## src/rtl/wb_ctrl.sv

```systemverilog
// Writeback controller: picks the rf write source and holds the write port until a load's data returns.
// Latency: 0 cycles for non-load writebacks; loads retire in the lsu_rvalid cycle. wb_ready is low while a load is outstanding.
package wb_ctrl_pkg;
    typedef enum logic [2:0] {
        MAIN_ALU_RESULT = 3'd0,
        DATA_MEM_RDATA  = 3'd1,
        LUI_IMM         = 3'd2,
        PC_PLUS4        = 3'd3,
        CSR_RDATA       = 3'd4
    } rd_data_sel_t;
endpackage

module wb_ctrl
    import wb_ctrl_pkg::*;
#(
    parameter int TIMEOUT = 256
) (
    input  logic         clk,
    input  logic         rstn,
    input  logic         wb_valid,
    output logic         wb_ready,
    input  logic [4:0]   wb_rd,
    input  rd_data_sel_t wb_sel,
    input  logic         flush,
    input  logic         lsu_rvalid,
    output rd_data_sel_t rd_data_sel,
    output logic         rf_we,
    output logic [4:0]   rf_waddr,
    output logic         busy,
    output logic [4:0]   busy_rd,
    output logic         retire,
    output logic         load_fault
);
    localparam int CNT_W = $clog2(TIMEOUT + 1);
    localparam logic [CNT_W-1:0] CNT_LAST = CNT_W'(TIMEOUT - 1);

    typedef enum logic [1:0] {IDLE, WAIT_LOAD, DRAIN} state_t;

    state_t           state_q, state_d;
    logic [CNT_W-1:0] cnt_q, cnt_d;
    logic [4:0]       pend_q, pend_d;
    logic             fault_d;
    logic             ready_raw, we_raw, retire_raw;

    always_ff @(posedge clk) begin
        if (!rstn) begin
            state_q    <= IDLE;
            cnt_q      <= '0;
            pend_q     <= '0;
            busy       <= 1'b0;
            busy_rd    <= '0;
            load_fault <= 1'b0;
        end else begin
            state_q    <= state_d;
            cnt_q      <= cnt_d;
            pend_q     <= pend_d;
            busy       <= (state_d == WAIT_LOAD);
            busy_rd    <= (state_d == WAIT_LOAD) ? pend_d : 5'd0;
            load_fault <= fault_d;
        end
    end

    always_comb begin
        state_d     = state_q;
        cnt_d       = cnt_q;
        pend_d      = pend_q;
        fault_d     = 1'b0;
        rd_data_sel = MAIN_ALU_RESULT;
        rf_waddr    = 5'd0;
        ready_raw   = 1'b0;
        we_raw      = 1'b0;
        retire_raw  = 1'b0;
        case (state_q)
            IDLE: begin
                ready_raw = 1'b1;
                if (wb_valid && !flush) begin
                    if (wb_sel == DATA_MEM_RDATA) begin
                        pend_d  = wb_rd;
                        cnt_d   = '0;
                        state_d = WAIT_LOAD;
                    end else begin
                        // Any other encoding, defined or not, goes straight to the mux.
                        rd_data_sel = wb_sel;
                        rf_waddr    = wb_rd;
                        we_raw      = 1'b1;
                        retire_raw  = 1'b1;
                    end
                end
            end
            WAIT_LOAD: begin
                rd_data_sel = DATA_MEM_RDATA;
                rf_waddr    = pend_q;
                if (flush) begin
                    // A response arriving with the flush is the one being cancelled.
                    cnt_d   = '0;
                    state_d = lsu_rvalid ? IDLE : DRAIN;
                end else if (lsu_rvalid) begin
                    we_raw     = 1'b1;
                    retire_raw = 1'b1;
                    state_d    = IDLE;
                end else if (cnt_q == CNT_LAST) begin
                    fault_d = 1'b1;
                    state_d = IDLE;
                end else begin
                    cnt_d = cnt_q + CNT_W'(1);
                end
            end
            DRAIN: begin
                if (lsu_rvalid || cnt_q == CNT_LAST) begin
                    state_d = IDLE;
                end else begin
                    cnt_d = cnt_q + CNT_W'(1);
                end
            end
            default: state_d = IDLE;
        endcase
    end

    assign wb_ready = rstn & ready_raw;
    assign rf_we    = rstn & we_raw & (rf_waddr != 5'd0);
    assign retire   = rstn & retire_raw;
endmodule

```

## config.mk

```make
export PLATFORM = ihp-sg13g2
export DESIGN_NAME = wb_ctrl
export DESIGN_NICKNAME = d
export VERILOG_FILES = /design/src/rtl/wb_ctrl.sv
export SDC_FILE = /design/constraint.sdc
export NUM_CORES = 1
export LEC_CHECK = 0
export ABC_AREA = 0
export BUFFER_PORTS_ARGS = -buffer_cell sg13g2_buf_1
export CORE_UTILIZATION = 50
export CTS_CLUSTER_SIZE = 4
export DETAILED_ROUTE_END_ITERATION = 6
export PLACE_DENSITY = 0.77
export SLEW_MARGIN = 30
export SYNTH_ARGS = -nofsm -noshare
export SYNTH_HDL_FRONTEND = slang
export SYNTH_SLANG_ARGS = --single-unit
```

## constraint.sdc

```tcl
create_clock -name clk -period 1.9 [get_ports clk]
set_clock_uncertainty 0.2 [all_clocks]
set_input_delay 0.285 -clock clk [delete_from_list [all_inputs] [get_ports clk]]
set_output_delay 0.285 -clock clk [all_outputs]
set_load 0.01 [all_outputs]
```

==> impl_results.md, run 1 <==
* Status: finished, final reports clean
* Pwr per Cell Area at between 200 and 300 mW/mm^2
* Rel. slew slack at a little under 90%
* Reg2reg end: cnt_q[4]
* Clock tree from TritonCTS: built
* Worst Setup End Kind: primary output
* Worst-Skew Late Latency at around 0.20 ns
* Drt total wl at 4591 um
* Clock slew at reported path FFs at 0.07 ns
* Drt pass-1 iters at 4
* Largest net degree at the start of global routing at 9
* Setup TNS at 0 ns
* WS Path Type: reg -> out
* Static leakage at between 100 and 150 nW
* Post-CTS Setup Inserts at 0
* Die area at 0.01090 mm^2
* # Taps at 0
* Seq/Total Area, Yosys at 44.73%
* RSZ-0062 raised after global routing: no
* Worst hold path class: in -> reg
* Port bufs at 30
* Share of layout cells above drive strength 1 at approximately 4.4%
* Number of core rows at 17
* Vias in the first global route at 1,298
* Top-area cell type share of the netlist area at between 40 and 50%
* Design Power at between 0.8 and 0.9 mW
* Hold buffers post-CTS at 0
* Wirelength per Cell at 20.31 um
* CP Max Fanout at 7
* Peak supply drop at 0.003172 V
* H-Tree Depth at 2
* Crit path required time at ~1.4 ns
* Fmax at between 500 and 600 MHz
* Vias per cell at around 5.5
* Launch point of the worst reg-to-reg path: cnt_q[0]
* Hold endpoint: load_fault
* Final Hold Viols at 0
* Hold path startpoint: flush
* Clock sink count at 22
* Clock Tree Root: buf_2
* Max-slew violation count at 0
* Yosys warning total at 1
* Max-fanout violation count at 0
* Die Y at 104.4 um
* ANT nets after route at 0
* Clock buffer depth at 2
* Final weighted congestion in routability-driven placement at around 0.49
* Number of unique standard cell types used by synthesis at 29
* Final setup viols at 0
* Synth-to-Final Area Change at 17.09%
* Core area at ~0.0044 mm^2
* Worst r2r path cells at 5
* Most frequent cells in the layout: buf_1 (39), dfrbpq_1 (22), tiehi (22)
* # diodes at 0
* Hold depth at 2
* Metal2 Wirelength at about 2600 um
* Tightest Pin Transition at about 0.34 ns
* Synth Cell Area at ~0.0024 mm^2
* Drt drc at 0
* Synth Register Bits at 22
* Hpwl dp at between 3000 and 4000 um
* Syn Area/Cell at ~15 um^2
* Leading area contributor after synthesis: dfrbpq_1
* First-pass GRT wire length at between 7000 and 8000 um
* Worst EP arrival at roughly 1.2 ns
* Setup crit start kind: flop
* Minimum clock period at approximately 1.7 ns
* Metal3 wire length at around 1900 um
* Post-synth top flop: dfrbpq_1
* DR iter-0 viols at 87
* CTS Buf Count at 5
* Horiz. Die Dim at about 100 um
* R2R Setup Slk at about 0.25 ns
* Initial antenna violation count at 0
* GRT Residual Overflow at 0
* DR WL Metal4 at 169 um
* DR vias at about 1,200
* Tcrit/Tclk final at approximately nine tenths
* Maxcap violations at 0
* IO Count at 31
* GRT Util Overall at 6.394%
* Starting Density at a little over half
* Most common cell after layout, fill and taps aside: buf_1
* Synthesized instance count at between 150 and 200
* NumNets Final at 239
* Synth area leaders: dfrbpq_1 (45%), and2_1 (6.4%), o21ai_1 (4.5%), a21oi_1 (4.1%), nand2_1 (3.9%)
through the flow:
stage	cell area (um^2)	utilization (%)	setup WS, ns	instances	hold WS (ns)
4_1_cts	2818	63.44	0.1321	226	0.1106
3_5_place_dp	2762	62.17	0.1760	219	0.1293
2_1_floorplan	2562	-	0.4874	186	0.1002
6_report	2821	63.52	0.1900	226	0.1337
3_3_place_gp	2762	62.17	0.2338	219	0.1191
5_1_grt	2821	63.52	0.05010	226	0.1196
final cells by class:
| cell class | instances | area [um^2] |
|---|---|---|
| clock buffer | 5 | 45.36 |
| clock inverter | 2 | 10.89 |
| fill | 254 | 1620 |
| inverter | 16 | 88.91 |
| multi-input combinational | 120 | 1156 |
| sequential | 22 | 1078 |
| tie | 22 | 159.7 |
| timing repair buffer | 39 | 283.0 |
sequential cells by signal, summed over array words and instances (netlist names):
name / cells
cnt_q: 9
busy_rd: 5
pend_q: 5
state_q: 2
load_fault: 1
power breakdown:
group / internal, mW / switching (mW) / total, mW
registers: 0.627 / 0.00179 / 0.629
logic: 0.0188 / 0.0363 / 0.0552
clock network: 0.0558 / 0.0963 / 0.152
total: 0.702 / 0.134 / 0.836
kinds of logic (layout without fill, tap and decap cells):
| family | Yosys count | in the layout | share of synthesized area [%] |
|---|---|---|---|
| AO/OA/AOI/OAI | 33 | 33 | 14.08 |
| flip-flops | 22 | 22 | 44.73 |
| other | 1 | 22 | 0.3012 |
| multiplexers | 2 | 2 | 1.506 |
| AND/OR/NAND/NOR | 85 | 85 | 32.23 |
| buffers and inverters | 22 | 62 | 7.154 |
worst max path at each step:
stage	from	end	cells after the start
2_1_floorplan	wb_valid	rf_we	5
3_3_place_gp	flush	busy_rd[4]	6
3_5_place_dp	flush	rf_we	7
4_1_cts	state_q[0]	rf_we	6
5_1_grt	state_q[0]	rf_we	6
6_report	state_q[0]	rf_we	6
timing repair:
item / CTS / global route
hold endpoints to repair: 0 / 0
resized for setup: 0 / 1
endpoints found under the setup margin: 0 / 1
cells in the mapped netlist, drive strengths merged, types with 4 or more instances:
cell type  count
dfrbpq        22
nand4          4
nand2b         7
nor3           7
a21oi         11
nor2          13
inv           16
and3           4
and2          17
o21ai         12
a221oi         5
nor2b          4
buf            6
nand3          9
nand2         13
layer usage:
| metal | GRT usage (%) | vias to the layer above | part of all wire (%) |
|---|---|---|---|
| Metal3 | 9.484 | 37 | 40 |
| Metal2 | 16.88 | 522 | 56 |
| Metal1 | - | 683 | - |
| Metal4 | 0.1786 | 2 | 3.7 |
| Metal5 | 0 | - | 0.022 |
critical path, cell delays in order, from the launching register on:
cell and delay [ns]:
dfrbpq_1 0.24, nor2_1 0.19, nand2_2 0.13, nor2_1 0.16, o21ai_1 0.12, a21oi_1 0.08, buf_1 0.10
(Power assumes the default switching activity.)
==> inputs of run 2 (changes only) <==
- CORE_UTILIZATION: 50 -> 48
- PLACE_DENSITY: 0.77 -> 0.74
==> run 2 against run 1 <==
  * Global-route usage is 0.57 points lower
  * Final area is 0.39% higher
  * Critical path depth stayed put
  * Via count is 0.80% higher
  * Non-clock buffer count is 2 lower
  * Combinational power is 1% lower
==> impl_results.md, run 2 (synthesis results as in run 1) <==
* Status: finished, final reports clean
* Vias per cell at roughly 5.6
* DR iter-0 viols at around 140
* Largest registers in the final layout: cnt_q: 9 flops, busy_rd: 5 flops, pend_q: 5 flops
* IO Count at 31
* # Taps at 0
* Horiz. Die Dim at between 100 and 150 um
* Vias in the first global route at about 1,300
* Worst Setup Slack, final at approximately 0.15 ns
* Minimum clock period at between 1.5 and 2 ns
* DP Worst Slack at ~0.16 ns
* Post-CTS Resized at 0
* ANT nets after route at 0
* Clock tree from TritonCTS: built
* Rel. slew slack at 88.12%
* Most frequent cells in the layout: buf_1 (36), dfrbpq_1 (22), tiehi (22)
* Clock slew at reported path FFs at around 0.050 ns
* GRT Util Overall at under 10%
* Post-route cell area at 0.002832 mm^2
* Clock Tree Root: buf_4
* Wirelength per Cell at about 20 um
* Die Y at approximately 110 um
* Top reg by flops: cnt_q
* Hold path startpoint: cnt_q[6]
* Largest net degree at the start of global routing at 9
* Max-fanout violation count at 0
* Instance count on the critical path at 6
* CP Max Fanout at 7
* Static leakage at 130.6 nW
* Fmax at roughly 570 MHz
* R2R Setup Slk at approximately 0.32 ns
* Hpwl dp at approximately 3400 um
* Clock sink count at 22
* Starting Density at between 50% and 60%
* Dpl cell area at between 0.002 and 0.003 mm^2
* Drt drc at 0
* Setup crit start kind: flop
* GRT Residual Overflow at 0
* Setup TNS at 0 ns
* Worst Path Buf+Inv at 1
* Clock buffer depth at 2
* H-Tree Depth at 2
* Tcrit/Tclk final at approximately nine tenths
* CP top delay family: simple AND/OR/NAND/NOR gates
* RSZ-0062 raised after global routing: no
* Reg2reg end: cnt_q[6]
* Worst EP arrival at 1.26 ns
* First-pass GRT wire length at roughly 7300 um
* DR vias at around 1,300
* Fin util at around three fifths
* Crit path max-delay cell type: dfrbpq_1
* Port bufs at 30
* Initial antenna violation count at 0
* Worst-Skew Late Latency at roughly 0.19 ns
* CP most frequent cell: nor2_1
* Final weighted congestion in routability-driven placement at ~0.45
* Crit path cell chain: nor2_1 -> nand2_1 -> nor2_1 -> o21ai_1 -> a21oi_1 -> buf_1
* Core area at roughly 0.0048 mm^2
* NumNets Final at ~240
* Worst r2r path cells at 6
* Synth-to-Final Area Change at 17.55%
* Share of layout cells above drive strength 1 at 4.464%
* # diodes at 0
* CTS Buf Count at 5
* Worst setup path start: state_q[1]
* Max FFs per register at 9
* Launch point of the worst reg-to-reg path: cnt_q[0]
* Max-slew violation count at 0
* WS Path Type: reg -> out
* Design Power at 0.8863 mW
* Maxcap violations at 0
* Final Hold Viols at 0
* Pwr per Cell Area at ~310 mW/mm^2
* Die area at ~0.011 mm^2
* Worst Setup End Kind: primary output
* Hold endpoint: cnt_q[6]
* Tightest Pin Transition at just under 0.3 ns
* Crit path required time at around 1.4 ns
* Final setup viols at 0
* Crit-path max cell delay at 0.23 ns
* Drt pass-1 iters at 4
* Number of core rows at 18
* Hold buffers post-CTS at 0
* Peak supply drop at 0.002800 V
* Post-CTS Setup Inserts at 0
* Worst hold path class: reg -> reg
* Most common cell after layout, fill and taps aside: buf_1
* Drt total wl at approximately 4400 um
* Hold depth at 2
==> run 2: cell types whose count changed in the layout (fill, tap and decap cells not counted), sizes merged <==
| cell | before | now |
|---|---|---|
| buf | 44 | 42 |
==> run 2: area by class of cell <==
class | instances | area [um^2]
Fill cell | 280 | 1969
Multi-Input combinational cell | 120 | 1152
Sequential cell | 22 | 1078
Timing Repair Buffer | 37 | 270.3
Tie cell | 22 | 159.7
Inverter | 16 | 88.91
Clock buffer | 5 | 72.58
Clock inverter | 2 | 10.89
==> run 2: worst max path at each step <==
stage	end	slack, ns
after floorplan	rf_we	0.49
after global placement	rf_we	0.20
after detailed placement	rf_we	0.16
after CTS	rf_we	0.15
after global routing	rf_we	0.006
final	rf_we	0.15
==> run 2: worst reg2reg max path, stage delays in order, from the launching register on <==
cell and delay [ns]:
dfrbpq_1 0.23, and4_1 0.25, nand2_1 0.10, a221oi_1 0.22, nand3_1 0.12, buf_1 0.17, a221oi_1 0.16
==> run 2: layer usage <==
layer / global-route usage [%] / part of all wire (%) / wire (um)
Metal2: 14.82 / 52 / 2278
Metal5: 0 / 0 / 0
Metal4: 0.3507 / 4.5 / 196
Metal3: 8.907 / 43 / 1905
==> run 2: where the power goes <==
part / internal [mW] / switching (mW)
Sequential: 0.631 / 0.00166
Combinational: 0.0186 / 0.0359
Clock: 0.100 / 0.0988
==> run 2: stage by stage <==
stage          hold WS (ns)  std cells
6_report             0.1390        224
5_1_grt              0.1504        224
4_1_cts              0.1337        224
3_5_place_dp         0.1302        217
3_3_place_gp         0.1196        217
2_1_floorplan        0.1002        186
==> inputs of run 3 (changes only) <==
- CORE_UTILIZATION: 48 -> 30
- PLACE_DENSITY: 0.74 -> 0.51
- RECOVER_POWER: not set -> 50
==> run 3 against run 2 <==
  * Die area is 39% higher
  * Flip-flop and latch count stayed put
  * Register-to-register slack better by 0.06 ns
  * Largest cell class unchanged
  * Clock-buffer cell count stayed put
  * Global-route usage is 1.4 points lower
==> impl_results.md, run 3 (synthesis results as in run 1) <==
* Worst hold path class: reg -> reg
* GRT Residual Overflow at 0
* Metal2 Wirelength at roughly 2400 um
* WS Path Type: reg -> out
* Largest registers in the final layout: cnt_q: 9 flops, busy_rd: 5 flops, pend_q: 5 flops
* Int Pwr at between 0.7 and 0.8 mW
* Starting Density at just over 30%
* Crit path cell chain: nor2_1 -> nand2_2 -> nor2_1 -> o21ai_1 -> a21oi_1 -> buf_1
* Core area at 0.007762 mm^2
* R2R Setup Slk at around 0.38 ns
* Launch point of the worst reg-to-reg path: cnt_q[0]
* First-pass GRT wire length at 7768 um
* Reg2reg end: cnt_q[6]
* Number of core rows at 23
* Final setup viols at 0
* Worst-Skew Late Latency at between 0.15 and 0.2 ns
* Metal3 wire length at 2267 um
* Max FFs per register at 9
* Clock sink count at 22
* Initial antenna violation count at 0
* NumNets Final at 242
* DP Worst Slack at about 0.24 ns
* IO Count at 31
* Clock slew at reported path FFs at ~0.04 ns
* Hpwl dp at approximately 3800 um
* # diodes at 0
* Clock tree from TritonCTS: built
* Final Hold Viols at 0
* Top reg by flops: cnt_q
* Hold path startpoint: cnt_q[3]
* Static leakage at 307.6 nW
* Clk pwr share at between 20% and 30%
* Hold endpoint: cnt_q[3]
* Crit path required time at 1.41 ns
* Crit-path max cell delay at 0.24 ns
* DR WL Metal4 at 32 um
* Clock Tree Root: buf_4
* Hold depth at 2
* Post-CTS Setup Inserts at 0
* Max-slew violation count at 0
* Reg power frac at approximately 71%
* NetSw at 0.1466 mW
* Setup crit start kind: flop
* Peak supply drop at 0.002824 V
* Worst Setup Slack, final at around 0.18 ns
* Port bufs at 30
* Tcrit/Tclk final at 90.38%
* CTS Buf Count at 5
* Drt total wl at ~4700 um
* Synth-to-Final Area Change at 19.13%
* Crit path max-delay cell type: dfrbpq_1
* DR iter-0 viols at 71
* Drt drc at 0
* Most common cell after layout, fill and taps aside: buf_1
* Design Power at ~0.9 mW
* CP Max Fanout at 7
* Die Y at roughly 120 um
* Worst Path Buf+Inv at 1
* Post-Layout Cell Count at roughly 230
* Comb pwr share at around 6.3%
* Worst EP arrival at between 1 and 1.5 ns
* Drt pass-1 iters at 4
* Clock buffer depth at 2
* RSZ-0062 raised after global routing: no
* CP most frequent cell: nor2_1
* Worst r2r path cells at 7
* Inst Count DP at between 200 and 250
* Horiz. Die Dim at approximately 120 um
* Pwr per Cell Area at roughly 310 mW/mm^2
* Sw Ratio at 16.34%
* Tightest Pin Transition at about 0.22 ns
* Wirelength per Cell at roughly 21 um
* Maxcap violations at 0
* Hold WS at between 0.1 and 0.15 ns
* Status: finished, final reports clean
* # Taps at 0
* Worst Setup End Kind: primary output
* Final weighted congestion in routability-driven placement at around 0.54
* Setup TNS at 0 ns
* Largest net degree at the start of global routing at 9
* Die area at 0.01553 mm^2
* Most frequent cells in the layout: buf_1 (42), dfrbpq_1 (22), tiehi (22)
* Minimum clock period at 1.717 ns
* GRT Util Overall at approximately 4.5%
* Max-fanout violation count at 0
* Vias per cell at 5.406
* CP top delay family: simple AND/OR/NAND/NOR gates
* ANT nets after route at 0
* Fmax at between 500 and 600 MHz
* Share of layout cells above drive strength 1 at ~4.4%
* Vias in the first global route at approximately 1,300
* DR vias at ~1,200
* H-Tree Depth at 2
* Rel. slew slack at between 90% and 100%
## run 3: cell types whose count changed in the layout (fill, tap and decap cells not counted), sizes merged
| cell | delta |
|---|---|
| buf | +5 |
## run 3: timing repair
action,CTS,global route
endpoints found under the setup margin,0,1
hold buffers,0,0
endpoints found under the hold margin,0,0
resized for setup,0,1
## run 3: worst max-delay path by stage
stage | from | endpoint | slack (ns) | depth (start not counted)
floorplan | wb_valid | rf_we | 0.49 | 5
finish | state_q[1] | rf_we | 0.18 | 6
global route | state_q[0] | rf_we | 0.07 | 6
global placement | flush | rf_we | 0.25 | 7
CTS | state_q[0] | rf_we | 0.11 | 6
detailed placement | flush | rf_we | 0.24 | 7
## run 3: cell type report
class / count / area (um^2)
clock buffers: 5 / 72.58
repair buffers: 42 / 304.8
fillers: 529 / 4892
tie cells: 22 / 159.7
clock inverters: 2 / 10.89
flip-flops and latches: 22 / 1078
multi-input cells: 120 / 1156
inverters: 16 / 88.91
## run 3: per-stage QoR
| step | instance area (um^2) | util (%) |
|---|---|---|
| global route | 2870 | 36.98 |
| detailed placement | 2785 | 35.88 |
| CTS | 2869 | 36.96 |
| finish | 2870 | 36.98 |
| global placement | 2785 | 35.88 |
| floorplan | 2562 | - |
## run 3: worst register-to-register path, stage by stage (launching register included)
cell	delay [ns]
dfrbpq_1	0.24
and4_1	0.18
buf_1	0.14
nand3_1	0.11
nand4_1	0.10
nand3_1	0.09
buf_1	0.17
a221oi_1	0.17
## run 3: layer usage
layer | vias up | track usage (%) | part of all wire (%)
Metal5 | - | 0 | 0
Metal4 | 0 | 0.03067 | 0.68
Metal3 | 8 | 7.473 | 48
Metal2 | 537 | 10.80 | 51
Metal1 | 693 | - | -
## run 3: power by group through the flow
stage                     registers, mW  clock network (mW)  logic, mW
after floorplan                   0.640                   0     0.0350
after global placement            0.641                   0     0.0563
after detailed placement          0.641                   0     0.0558
after CTS                         0.632               0.221     0.0562
final                             0.633               0.208     0.0566
after global routing              0.631               0.240     0.0642
